<file path="config.mk">
export PLATFORM = asap7
export DESIGN_NAME = branch_resolve_unit
export DESIGN_NICKNAME = d
export VERILOG_FILES = /design/src/rtl/branch_pkg.sv /design/src/rtl/branch_cond_eval.sv /design/src/rtl/branch_resolve_unit.sv
export SDC_FILE = /design/constraint.sdc
export NUM_CORES = 1
export LEC_CHECK = 0
export ABC_AREA = 1
export BUFFER_PORTS_ARGS = -buffer_cell BUFx4_ASAP7_75t_R
export CORE_MARGIN = 3
export CORE_UTILIZATION = 50
export CORNER = WC
export CTS_CLUSTER_DIAMETER = 5
export DETAILED_ROUTE_END_ITERATION = 8
export PLACE_DENSITY = 0.91
export REMOVE_ABC_BUFFERS = 1
export SYNTH_ARGS = -nofsm -noshare
export SYNTH_HDL_FRONTEND = slang
export SYNTH_HIERARCHICAL = 1
export SYNTH_MINIMUM_KEEP_SIZE = 0
export SYNTH_SLANG_ARGS = --single-unit
export TNS_END_PERCENT = 50
</file>
<file path="constraint.sdc">
# times in ps, capacitances in fF
create_clock -name clk -period 820 [get_ports clk]
set_clock_uncertainty 10 [all_clocks]
set_input_delay 41 -clock clk [delete_from_list [all_inputs] [get_ports clk]]
set_output_delay 41 -clock clk [all_outputs]
set_load 10 [all_outputs]
</file>
<file path="src/rtl/branch_pkg.sv">
// Shared constants for the EX-stage branch resolver: condition codes, flag bit
// positions and the exec-return state encoding.
package branch_pkg;

    localparam logic [3:0] COND_EQ     = 4'd0;
    localparam logic [3:0] COND_NE     = 4'd1;
    localparam logic [3:0] COND_GT     = 4'd2;
    localparam logic [3:0] COND_LT     = 4'd3;
    localparam logic [3:0] COND_GE     = 4'd4;
    localparam logic [3:0] COND_LE     = 4'd5;
    localparam logic [3:0] COND_OV     = 4'd6;
    localparam logic [3:0] COND_ALWAYS = 4'd7;

    localparam int FLAG_Z = 2;
    localparam int FLAG_V = 1;
    localparam int FLAG_N = 0;

    typedef enum logic [0:0] {
        IDLE       = 1'b0,
        EXEC_ARMED = 1'b1
    } exec_state_t;

endpackage

</file>
<file path="src/rtl/branch_cond_eval.sv">
// Combinational evaluation of a 4-bit condition code against the Z/V/N flags
// of the previous instruction; reserved codes are never taken.
module branch_cond_eval
    import branch_pkg::*;
(
    input  logic [3:0] cond,
    input  logic [2:0] flags,
    output logic       cond_true
);

    logic z_s;
    logic v_s;
    logic n_s;

    assign z_s = flags[FLAG_Z];
    assign v_s = flags[FLAG_V];
    assign n_s = flags[FLAG_N];

    // Decode the condition code into a taken/not-taken decision.
    always_comb begin
        cond_true = 1'b0;
        case (cond)
            COND_EQ:     cond_true = z_s;
            COND_NE:     cond_true = ~z_s;
            COND_GT:     cond_true = ~z_s & ~n_s;
            COND_LT:     cond_true = n_s;
            COND_GE:     cond_true = z_s | ~n_s;
            COND_LE:     cond_true = n_s | z_s;
            COND_OV:     cond_true = v_s;
            COND_ALWAYS: cond_true = 1'b1;
            default:     cond_true = 1'b0;
        endcase
    end

endmodule

</file>
<file path="src/rtl/branch_resolve_unit.sv">
// EX-stage control-flow resolver: same-cycle PC redirect, wrong-path squash
// counter and the exec excursion/return state machine.
module branch_resolve_unit
    import branch_pkg::*;
#(
    parameter int PC_W        = 16,
    parameter int FLUSH_DEPTH = 3,
    parameter int CNT_W       = $clog2(FLUSH_DEPTH + 1)
) (
    input  logic             clk,
    input  logic             rst,
    input  logic             valid_ex,
    input  logic             stall,
    input  logic             branch_ex,
    input  logic             jal_ex,
    input  logic             jr_ex,
    input  logic             exec_ex,
    input  logic [3:0]       cond_ex,
    input  logic [2:0]       flag_ex,
    input  logic [PC_W-1:0]  target_ex,
    input  logic [PC_W-1:0]  pc_plus1_ex,
    output logic             redirect,
    output logic [PC_W-1:0]  redirect_pc,
    output logic             put_pc_back,
    output logic             squash_alu,
    output logic             squash_lw,
    output logic             squash_sw,
    output logic             exec_pending,
    output logic [CNT_W-1:0] squash_cnt
);

    localparam logic [CNT_W-1:0] FLUSH_LOAD = CNT_W'(FLUSH_DEPTH);

    exec_state_t      state_r;
    logic [PC_W-1:0]  exec_ret_pc_r;
    logic [CNT_W-1:0] squash_cnt_r;
    logic             cond_true_s;
    logic             live_s;
    logic             take_s;
    logic             shadow_s;

    branch_cond_eval u_cond_eval (
        .cond      (cond_ex),
        .flags     (flag_ex),
        .cond_true (cond_true_s)
    );

    // rst gates liveness so nothing combinational escapes while in reset.
    assign live_s   = valid_ex & ~stall & (squash_cnt_r == {CNT_W{1'b0}}) & ~rst;
    assign take_s   = (branch_ex & cond_true_s) | jal_ex | jr_ex | exec_ex;
    assign shadow_s = valid_ex & (squash_cnt_r != {CNT_W{1'b0}});

    assign squash_alu   = shadow_s;
    assign squash_lw    = shadow_s;
    assign squash_sw    = shadow_s;
    assign squash_cnt   = squash_cnt_r;
    assign exec_pending = (state_r == EXEC_ARMED);

    // Same-cycle redirect decision; a pending exec return overrides the target's own control bits.
    always_comb begin
        redirect    = 1'b0;
        redirect_pc = {PC_W{1'b0}};
        put_pc_back = 1'b0;
        if (live_s) begin
            if (state_r == EXEC_ARMED) begin
                redirect    = 1'b1;
                redirect_pc = exec_ret_pc_r;
                put_pc_back = 1'b1;
            end else if (take_s && (target_ex != pc_plus1_ex)) begin
                redirect    = 1'b1;
                redirect_pc = target_ex;
                put_pc_back = 1'b0;
            end else begin
                redirect    = 1'b0;
                redirect_pc = {PC_W{1'b0}};
                put_pc_back = 1'b0;
            end
        end else begin
            redirect    = 1'b0;
            redirect_pc = {PC_W{1'b0}};
            put_pc_back = 1'b0;
        end
    end

    // Squash counter and exec state; both freeze while EX is stalled.
    always_ff @(posedge clk or posedge rst) begin
        if (rst) begin
            squash_cnt_r  <= {CNT_W{1'b0}};
            state_r       <= IDLE;
            exec_ret_pc_r <= {PC_W{1'b0}};
        end else if (!stall) begin
            if (redirect) begin
                squash_cnt_r <= FLUSH_LOAD;
            end else if (shadow_s) begin
                squash_cnt_r <= squash_cnt_r - {{(CNT_W-1){1'b0}}, 1'b1};
            end else begin
                squash_cnt_r <= squash_cnt_r;
            end
            case (state_r)
                IDLE: begin
                    if (live_s && exec_ex) begin
                        exec_ret_pc_r <= pc_plus1_ex;
                        state_r       <= EXEC_ARMED;
                    end else begin
                        state_r <= IDLE;
                    end
                end
                EXEC_ARMED: begin
                    if (live_s) begin
                        state_r <= IDLE;
                    end else begin
                        state_r <= EXEC_ARMED;
                    end
                end
                default: state_r <= IDLE;
            endcase
        end else begin
            squash_cnt_r  <= squash_cnt_r;
            state_r       <= state_r;
            exec_ret_pc_r <= exec_ret_pc_r;
        end
    end

endmodule

</file>
### Word-level counts from Yosys, hierarchy flattened

Cells that the tools add are included.
Widths: inputs -> output; s select.

| storage, ports and cells | value |
|---|---|
| input port bits | 47 |
| output and inout port bits | 24 |
| register bits | 19 |

| operators by class | value |
|---|---|
| $add $sub $neg | 1 |
| reductions and logical operators | 8 |
| bitwise gates (word level) | 16 |
| eq/ne operators | 8 |
| muxes and demuxes | 14 |

Operators by type and width:

| cell | number |
|---|---|
| $mux 16 | 3 |
| $eq 4x3->1 const B | 4 |
| $ne 16x16->1 | 1 |
| $eq 4x2->1 const B | 2 |
| $pmux 1 s8 | 1 |
| $mux 1 | 7 |
| $and 1x1->1 | 6 |
| $not 1->1 | 5 |
| $or 1x1->1 | 5 |
| $eq 4x1->1 const B | 1 |
| $logic_not 4->1 | 1 |
| $mux 2 | 2 |
| $reduce_bool 2->1 | 2 |
| $reduce_and 3->1 | 1 |
| $logic_and 1x1->1 | 2 |
| $logic_not 2->1 | 1 |
| $pmux 1 s2 | 1 |
| $reduce_and 2->1 | 1 |
| $sub 2x1->2 const B | 1 |

### Longest topological paths before layout

Gate-level depths: netlist (run 1).

| depth | value |
|---|---|
| depth in word-level cells | 13 |
| depth in mapped cells | 12 |

### By module

Netlist (run 1), hierarchy kept.

Modules (own cells, without submodules):

| module | times used | cells an instance | sequential area each (um^2) | area an instance (um^2) |
|---|---|---|---|---|
| branch_resolve_unit | 1 | 169 | 7.203 | 21.476 |
| branch_cond_eval | 1 | 16 | 0.000 | 1.545 |

### Worst setup path after synthesis (run 1)

OpenSTA, ideal clock, no wires.

| timing path | value |
|---|---|
| path type | register to output |
| start point | register state_r, in the netlist exec_pending |
| end point | output port redirect_pc[10] |
| arrival time | 426.4 ps |
| slack | 342.6 ps |
| data required time | 769.0 ps |
| cell stages (with the launch flop) | 7 |
| path through | DFFASRHQNx1 > BUFx3 > INVx1 > AND2x2 > BUFx3 > AO32x1 > BUFx3 |

| on the way | value |
|---|---|
| word-level cells in the longest chain between the ends | 2 |

Ends and longest elaborated chain:

| item | RTL line | source |
|---|---|---|
| start, declared | branch_resolve_unit.sv:34 | `exec_state_t state_r;` |
| start signal, assigned | branch_resolve_unit.sv:119 | `state_r <= state_r;` |
| $mux 16 | branch_resolve_unit.sv:65 | `if (state_r == EXEC_ARMED) begin` |
| $mux 16 | branch_resolve_unit.sv:64 | `if (live_s) begin` |
| end, declared | branch_resolve_unit.sv:23 | `output logic [PC_W-1:0] redirect_pc,` |

No other way between the ends.

### Final worst setup path (run 1)

| timing path | value |
|---|---|
| start point | register state_r, in the netlist exec_pending |
| end point | output port redirect |

| on the way | value |
|---|---|
| word-level cells in the longest chain between the ends | 2 |

Ends and longest elaborated chain:

| item | RTL line | source |
|---|---|---|
| $mux 1 | branch_resolve_unit.sv:65 |  |
| $mux 1 | branch_resolve_unit.sv:64 |  |
| end, declared | branch_resolve_unit.sv:22 | `output logic redirect,` |

No other way between the ends.

==> run_results.csv, run 1 <==
group,metric,value,unit
synth,synth-seq-area-share,31.3,%
route,number_of_detailed_route_iterations_in_the_first_pass,4,
floorplan,initial_cell_density_of_the_core,52.6,%
sta,rsz_0062_raised_after_global_routing,"no",
layout,area_added_between_synthesis_and_finish,38.8,%
worst_hold_path,min_path_type,"in -> async",
run_status,result_of_the_run,"finished clean",
cts,max-clock-path-buffers,2,
pwr,power.share.sequential,36.9,%
synth,area_of_the_mapped_netlist,23.0,um^2
worst_setup_path,crit_required,769,ps
place,placed_area,30.2,um^2
flow_run,max_cap_violations,0,
worst_setup_path,critical_path_class,"reg -> out",
cts,cts_inserted_buffers,3,
grt,number_of_global_route_vias_before_repair,1799,
layout,final_core_util,73.1,%
pwr,power.density,4160,nW/um^2
floorplan,row_count,24,
grt,grt_max_degree,21,
layout,stdcell_area,32.0,um^2
pwr,net-switching-power,56.2,uW
synth,synth_register_bits,19,
sta,finalWorstPathRequiredPeriod,565,ps
layout,n_antenna_cell,0,
synth,post-synth-top-count-cell,"NOR2x1_ASAP7_75t_R",
floorplan,die_height,12.8,um
route,detailed_route_via_count,1897,
route,routed_wl,644,um
sta,timing_hold_violations_final,0,
layout,layout.area.seq,7.20,um^2
worst_setup_path,register_to_register_setup_slack,298,ps
layout,drive_above_1_share,41.1,%
sta,post-route-period-util,68.9,%
synth,asyncSetResetFlopFracSynth,100,%
synth,syn-instance-count,185,
cts,clk-insertion-delay-late,68,ps
worst_setup_path,worst-path-max-fanout,19,
grt,grt.overflow.total,0,
layout,footprint_of_the_multi_input_gates,12.3,um^2
synth,ys_warn_count,33,
synth,post-synth-top-area-cell,"DFFASRHQNx1_ASAP7_75t_R",
place,weighted_congestion_reported_at_the_end_of_routability_driven_placement,0.522,
cts,cts.clk_slew.worst_paths,51,ps
floorplan,dieWidth,12.8,um
pwr,power.clock.fraction,10.2,%
synth,average_size_of_a_mapped_cell,0.124,um^2
sta,timing_max_transition_violations_final,0,
place,portBuffers,70,
worst_setup_path,ff2ff_path_depth,3,
sta,timing.max_slew.rel_slack,36.1,%
synth,synth_top_cells_by_count,"32 x NOR2x1_ASAP7_75t_R, 25 x INVx1_ASAP7_75t_R, 19 x DFFASRHQNx1_ASAP7_75t_R",
synth,yosys.cell_types.count,25,
sta,timing.setup.tns,0,ps
route,detail_routed_via_count_per_cell,5.97,
synth,synth_largest_type_area_fraction,31.3,%
route,drt_iter0_drc,50,
worst_setup_path,reg2reg_to,"exec_ret_pc_r[9]",
synth,synth_top_cells_by_area,"DFFASRHQNx1_ASAP7_75t_R 31%, NOR2x1_ASAP7_75t_R 12%, XOR2x1_ASAP7_75t_R 9.9%",
layout,layout.nets,318,
floorplan,fp.dieArea,163,um^2
worst_setup_path,timing.critical_path.arrival,514,ps
sta,fmax,1770,MHz
synth,synth_top_flop_cell,"DFFASRHQNx1_ASAP7_75t_R",
cts,cts_tree,"built",
route,wl_per_cell,2.03,um
worst_setup_path,critical_path.startpoint_type,"flip-flop",
cts,cts.root.buffer_cell,"BUFx2_ASAP7_75t_R",
worst_setup_path,regToRegStartpoint,"exec_pending",
pwr,switching_share,42.3,%
route,final_antenna_net_count,0,
floorplan,i_o_pin_total,71,
sta,report.final.setup_viol,0,
pwr,vdd.ir_drop.worst,0.00113,V
pwr,power.leakage,368,nW
pwr,cellInternalPower,76.3,uW
layout,fillers,226,
pwr,combinationalPowerShare,52.9,%
floorplan,core-area,43.7,um^2
cts,clock_sinks,19,
worst_setup_path,critPathCaptureType,"primary output",
route,detail_route.drc_violations,0,
place,detailedPlacementHpwl,532,um
sta,max_slew.worst_pin.slew,204,ps
cts,post_cts.resized_instances,0,
grt,first_pass_grt_wire_length,942,um
cts,h-tree-depth,1,
grt,grt_use_total,4.59,%
## cells by family (layout without fill, tap and decap cells)
group / after synthesis / in the layout / share of synthesized area, %
DFF: 19 / 19 / 31.3
and+or+nand+nor: 49 / 49 / 20.3
AOI/OAI and AO/OA: 46 / 46 / 21.2
other: 1 / 19 / 0.190
xor gates and xnor gates: 16 / 16 / 12.0
buffers and inverters: 54 / 121 / 15.1
## cells in the final DEF (no fill, tap or decap)
cell type,count
AO21x1_ASAP7_75t_R,17
OAI22x1_ASAP7_75t_R,1
TIEHIx1_ASAP7_75t_R,19
INVx2_ASAP7_75t_R,3
NAND2x1_ASAP7_75t_R,4
XOR2x2_ASAP7_75t_R,3
NAND2x2_ASAP7_75t_R,3
AND3x1_ASAP7_75t_R,2
AND2x2_ASAP7_75t_R,4
DFFASRHQNx1_ASAP7_75t_R,19
BUFx2_ASAP7_75t_R,22
OAI21x1_ASAP7_75t_R,7
OA21x2_ASAP7_75t_R,2
INVx1_ASAP7_75t_R,25
AND3x2_ASAP7_75t_R,1
OR3x1_ASAP7_75t_R,1
NOR3x2_ASAP7_75t_R,1
BUFx10_ASAP7_75t_R,1
XOR2x1_ASAP7_75t_R,13
NOR2x1_ASAP7_75t_R,32
AO32x1_ASAP7_75t_R,16
BUFx4_ASAP7_75t_R,70
OR2x2_ASAP7_75t_R,1
AOI21x1_ASAP7_75t_R,3
## worst max-delay path by stage
stage	start	end	cells after the start
final	exec_pending	redirect	5
after global routing	exec_pending	redirect	5
after CTS	exec_pending	redirect	5
after detailed placement	rst	exec_ret_pc_r[8]	6
after global placement	rst	exec_ret_pc_r[12]	6
after floorplan	exec_pending	squash_cnt[0]	6
## area by class of cell
| class | instances | area share (%) |
|---|---|---|
| Multi-Input combinational cell | 111 | 38.5 |
| Timing Repair Buffer | 89 | 26.7 |
| Clock buffer | 4 | 1.32 |
| Tie cell | 19 | 2.60 |
| Tap cell | 48 | 4.38 |
| Sequential cell | 19 | 22.5 |
| Inverter | 28 | 3.97 |
## power by group through the flow
stage	clock network, mW	logic, mW	registers [mW]
final	0.0136	0.0703	0.0490
after global routing	0.0143	0.0735	0.0497
after CTS	0.0136	0.0699	0.0489
after detailed placement	0	0.0695	0.0494
after global placement	0	0.0683	0.0494
after floorplan	0	0.0523	0.0475
## state kept, by name, summed over array words and instances, names as in the netlist
signal	count
exec_ret_pc_r	16
exec_pending	1
squash_cnt	2
## worst max-delay path, stage by stage (launching register included)
cell and delay [ps]:
DFFASRHQNx1_ASAP7_75t_R 177, INVx1_ASAP7_75t_R 54, AND2x2_ASAP7_75t_R 81, INVx1_ASAP7_75t_R 39, NAND2x2_ASAP7_75t_R 33, BUFx4_ASAP7_75t_R 58
## per-stage QoR
step	cells	hold slack [ps]	setup slack, ps	total power [mW]
6_report	318	20.1	255	0.133
5_1_grt	318	18.7	232	0.137
4_1_cts	306	0.0693	254	0.132
3_5_place_dp	296	80.9	287	0.119
3_3_place_gp	296	81.2	295	0.118
2_1_floorplan	177	34.8	224	0.0998
## layer usage
metal  share of wire, %  wire length, um  vias to the layer above  track usage (%)
M2                   27              176                      960             7.60
M7                    0                0                        -                0
M5                   12               80                        2             3.39
M1                    -                -                      714                -
M6                    0                0                        0                0
M4                   16              105                       49             3.02
M3                   44              281                      172             8.69
## timing repair
action	in CTS	in global routing
setup buffers	0	0
hold buffers	6	12
hold endpoints to repair	24	12
endpoints found under the setup margin	0	0
(Power assumes the default switching activity.)
==> run 2: changes to the inputs <==
--- a/config.mk
+++ b/config.mk
@@ -5,14 +5,14 @@
 export SDC_FILE = /design/constraint.sdc
 export NUM_CORES = 1
 export LEC_CHECK = 0
-export ABC_AREA = 1
+export ABC_AREA = 0
 export BUFFER_PORTS_ARGS = -buffer_cell BUFx4_ASAP7_75t_R
 export CORE_MARGIN = 3
-export CORE_UTILIZATION = 50
+export CORE_UTILIZATION = 45
 export CORNER = WC
 export CTS_CLUSTER_DIAMETER = 5
 export DETAILED_ROUTE_END_ITERATION = 8
-export PLACE_DENSITY = 0.91
+export PLACE_DENSITY = 0.88
 export REMOVE_ABC_BUFFERS = 1
 export SYNTH_ARGS = -nofsm -noshare
 export SYNTH_HDL_FRONTEND = slang
==> constraint.sdc (replaced) <==
# times in ps, capacitances in fF
create_clock -name clk -period 490 [get_ports clk]
set_clock_uncertainty 10 [all_clocks]
set_input_delay 24.5 -clock clk [delete_from_list [all_inputs] [get_ports clk]]
set_output_delay 24.5 -clock clk [all_outputs]
set_load 10 [all_outputs]
==> run 2 against run 1 <==
  * Synthesized area decreased by 7.2%
  * Largest power group unchanged
  * Critical path type is now in -> out
  * Critical path depth grew 3
  * First-iteration DRC count decreased by 28%
  * Utilization shrank 4.3 points
  * Clock power rose by 32%
  * Largest cell class unchanged
  * Sequential power increased by 42%
  * Flip-flop and latch count unchanged
==> run_results.csv, run 2 <==
group,metric,value,unit
sta,report.final.setup_viol,0,
sta,max_slew.worst_pin.slew,130,ps
floorplan,i_o_pin_total,71,
cts,h-tree-depth,1,
run_status,result_of_the_run,"finished clean",
place,placed_area,28.7,um^2
synth,ys_warn_count,33,
pwr,total_power,201,uW
grt,first_pass_grt_wire_length,1000,um
grt,number_of_global_route_vias_before_repair,1830,
layout,drive_above_1_share,54.3,%
floorplan,initial_cell_density_of_the_core,48.1,%
route,final_antenna_net_count,0,
floorplan,dieWidth,12.9,um
worst_setup_path,crit_required,456,ps
sta,timing_hold_violations_final,0,
cts,cts_inserted_buffers,3,
synth,syn-instance-count,167,
pwr,power.leakage,373,nW
layout,largest_register_ff_count,16,
layout,fillers,257,
flow_run,max_cap_violations,0,
route,number_of_detailed_route_iterations_in_the_first_pass,3,
grt,grt_max_degree,20,
grt,grt_use_total,4.85,%
synth,yosys.cell_types.count,27,
route,detail_route.drc_violations,0,
sta,finalWorstPathRequiredPeriod,481,ps
layout,n_antenna_cell,0,
floorplan,die_height,12.9,um
synth,synth_top_flop_cell,"DFFASRHQNx1_ASAP7_75t_R",
place,weighted_congestion_reported_at_the_end_of_routability_driven_placement,0.521,
synth,average_size_of_a_mapped_cell,0.128,um^2
sta,post-route-period-util,98.2,%
worst_setup_path,critical_path.startpoint_type,"input port",
sta,fmax,2080,MHz
place,dpl_worst_slack,16.1,ps
place,detailedPlacementHpwl,537,um
layout,mostFrequentLayoutCells,"68 x BUFx4_ASAP7_75t_R, 26 x INVx1_ASAP7_75t_R, 26 x BUFx2_ASAP7_75t_R",
cts,cts_tree,"built",
layout,layout.nets,304,
worst_setup_path,critPathCaptureType,"primary output",
floorplan,core-area,44.4,um^2
pwr,power.density,6590,nW/um^2
worst_setup_path,worst-path-max-fanout,9,
layout,layout.cells.most_common,"BUFx4_ASAP7_75t_R",
synth,synth-seq-area-share,33.7,%
cts,clock_sinks,19,
layout,finalNonFillerCells,304,
synth,asyncSetResetFlopFracSynth,100,%
synth,post-synth-top-area-cell,"DFFASRHQNx1_ASAP7_75t_R",
route,detailed_route_via_count,1856,
worst_setup_path,timing.critical_path.arrival,447,ps
layout,area_added_between_synthesis_and_finish,42.9,%
route,wl_per_cell,2.21,um
grt,grt.overflow.total,0,
place,portBuffers,70,
sta,setup_ws,8.62,ps
synth,synth_top_cells_by_count,"26 x INVx1_ASAP7_75t_R, 19 x DFFASRHQNx1_ASAP7_75t_R, 17 x BUFx2_ASAP7_75t_R, 17 x NAND2x1_ASAP7_75t_R, 17 x OA21x2_ASAP7_75t_R",
cts,cts.clk_slew.worst_paths,54,ps
layout,stdcell_area,30.5,um^2
pwr,vdd.ir_drop.worst,0.00143,V
cts,clk-insertion-delay-late,70,ps
synth,area_of_the_mapped_netlist,21.4,um^2
synth,synth_largest_type_area_fraction,33.7,%
route,routed_wl,672,um
synth,synth_register_bits,19,
cts,cts.root.buffer_cell,"BUFx2_ASAP7_75t_R",
floorplan,row_count,24,
floorplan,fp.dieArea,166,um^2
synth,synth_top_cells_by_area,"DFFASRHQNx1_ASAP7_75t_R 34%, XOR2x2_ASAP7_75t_R 12%, AO32x1_ASAP7_75t_R 8.7%",
layout,final_core_util,68.7,%
sta,timing.max_slew.rel_slack,59.3,%
place,dp.cells,281,
sta,fin_hold_ws,8.76,ps
cts,max-clock-path-buffers,2,
sta,timing.setup.tns,0,ps
layout,regMostFlops,"exec_ret_pc_r",
route,detail_routed_via_count_per_cell,6.11,
route,drt_iter0_drc,36,
worst_setup_path,critical_path_class,"in -> out",
sta,timing_max_transition_violations_final,0,
worst_hold_path,min_path_type,"in -> reg",
sta,rsz_0062_raised_after_global_routing,"no",
synth,post-synth-top-count-cell,"INVx1_ASAP7_75t_R",
run 2: changes by cell type after synthesis, sizes merged, moves of 3 or more:
cell   previous run  this run
OR4               0         3
AO21             17         2
NAND2             7        17
OR3               1         6
OA21              2        17
AND2              4         1
AOI21             3         0
OAI21             7         1
OA211             0         3
NOR2             32         0
run 2: worst paths after layout:
kind | start | endpoint | slack [ps] | cells after the start
worst max-delay path | pc_plus1_ex[8] | redirect_pc[8] | 9 | 8
worst min-delay path | pc_plus1_ex[13] | exec_ret_pc_r[13] | 9 | 3
worst max register to register | squash_cnt[1] | exec_ret_pc_r[2] | 97 | 5
worst min register to register | exec_ret_pc_r[1] | exec_ret_pc_r[1] | 92 | 2
max in group asynchronous | rst | exec_ret_pc_r[0] | 415 | 3
min in group asynchronous | rst | exec_pending | 15 | 3
run 2: kinds of logic after synthesis:
| logic type | count (synthesis) | share of synthesized area [%] |
|---|---|---|
| AO/OA/AOI/OAI | 41 | 21.3 |
| flip-flops | 19 | 33.7 |
| buffers and inverters | 54 | 16.6 |
| other | 1 | 0.205 |
| XOR/XNOR | 17 | 12.8 |
| AND/OR/NAND/NOR | 35 | 15.4 |
run 2: where the power goes:
| part | leakage, nW | internal (mW) | switching, mW |
|---|---|---|---|
| Clock | 3.77 | 0.00648 | 0.0114 |
| Combinational | 317 | 0.0524 | 0.0613 |
| Sequential | 52.1 | 0.0590 | 0.0105 |
| Total | 373 | 0.118 | 0.0832 |
run 2: area by class of cell:
| type | instances | area [um^2] | share of cell area (%) |
|---|---|---|---|
| Multi-Input combinational cell | 94 | 10.8 | 35.2 |
| Timing Repair Buffer | 93 | 8.86 | 29.0 |
| Sequential cell | 19 | 7.20 | 23.6 |
| Tap cell | 48 | 1.40 | 4.58 |
| Inverter | 27 | 1.20 | 3.91 |
| Tie cell | 19 | 0.831 | 2.72 |
| Clock buffer | 4 | 0.292 | 0.955 |
run 2: worst max-delay path: stages:
cell,delay (ps)
BUFx2_ASAP7_75t_R,24
BUFx4_ASAP7_75t_R,40
XOR2x2_ASAP7_75t_R,40
OR4x1_ASAP7_75t_R,59
OR5x1_ASAP7_75t_R,72
OA211x2_ASAP7_75t_R,73
AO32x1_ASAP7_75t_R,56
BUFx4_ASAP7_75t_R,57
run 2: timing repair:
| item | 4_1_cts | 5_1_grt |
|---|---|---|
| gates cloned | 1 | 0 |
| hold endpoints to repair | 16 | 0 |
| resized for setup | 1 | 2 |
| hold buffers | 16 | 0 |
| pin swaps | 1 | 2 |
| setup endpoints to repair | 17 | 12 |
| setup buffers | 2 | 0 |
run 2: metal layers:
layer  part of all wire, %  vias to the layer above  routed length [um]  track usage [%]
M1                       -                      710                   -                -
M2                      28                      938                 186             8.19
M3                      42                      152                 285             8.66
M4                      18                       54                 124             3.95
M5                      11                        2                  76             3.31
M6                       0                        0                   0                0
M7                       0                        -                   0                0
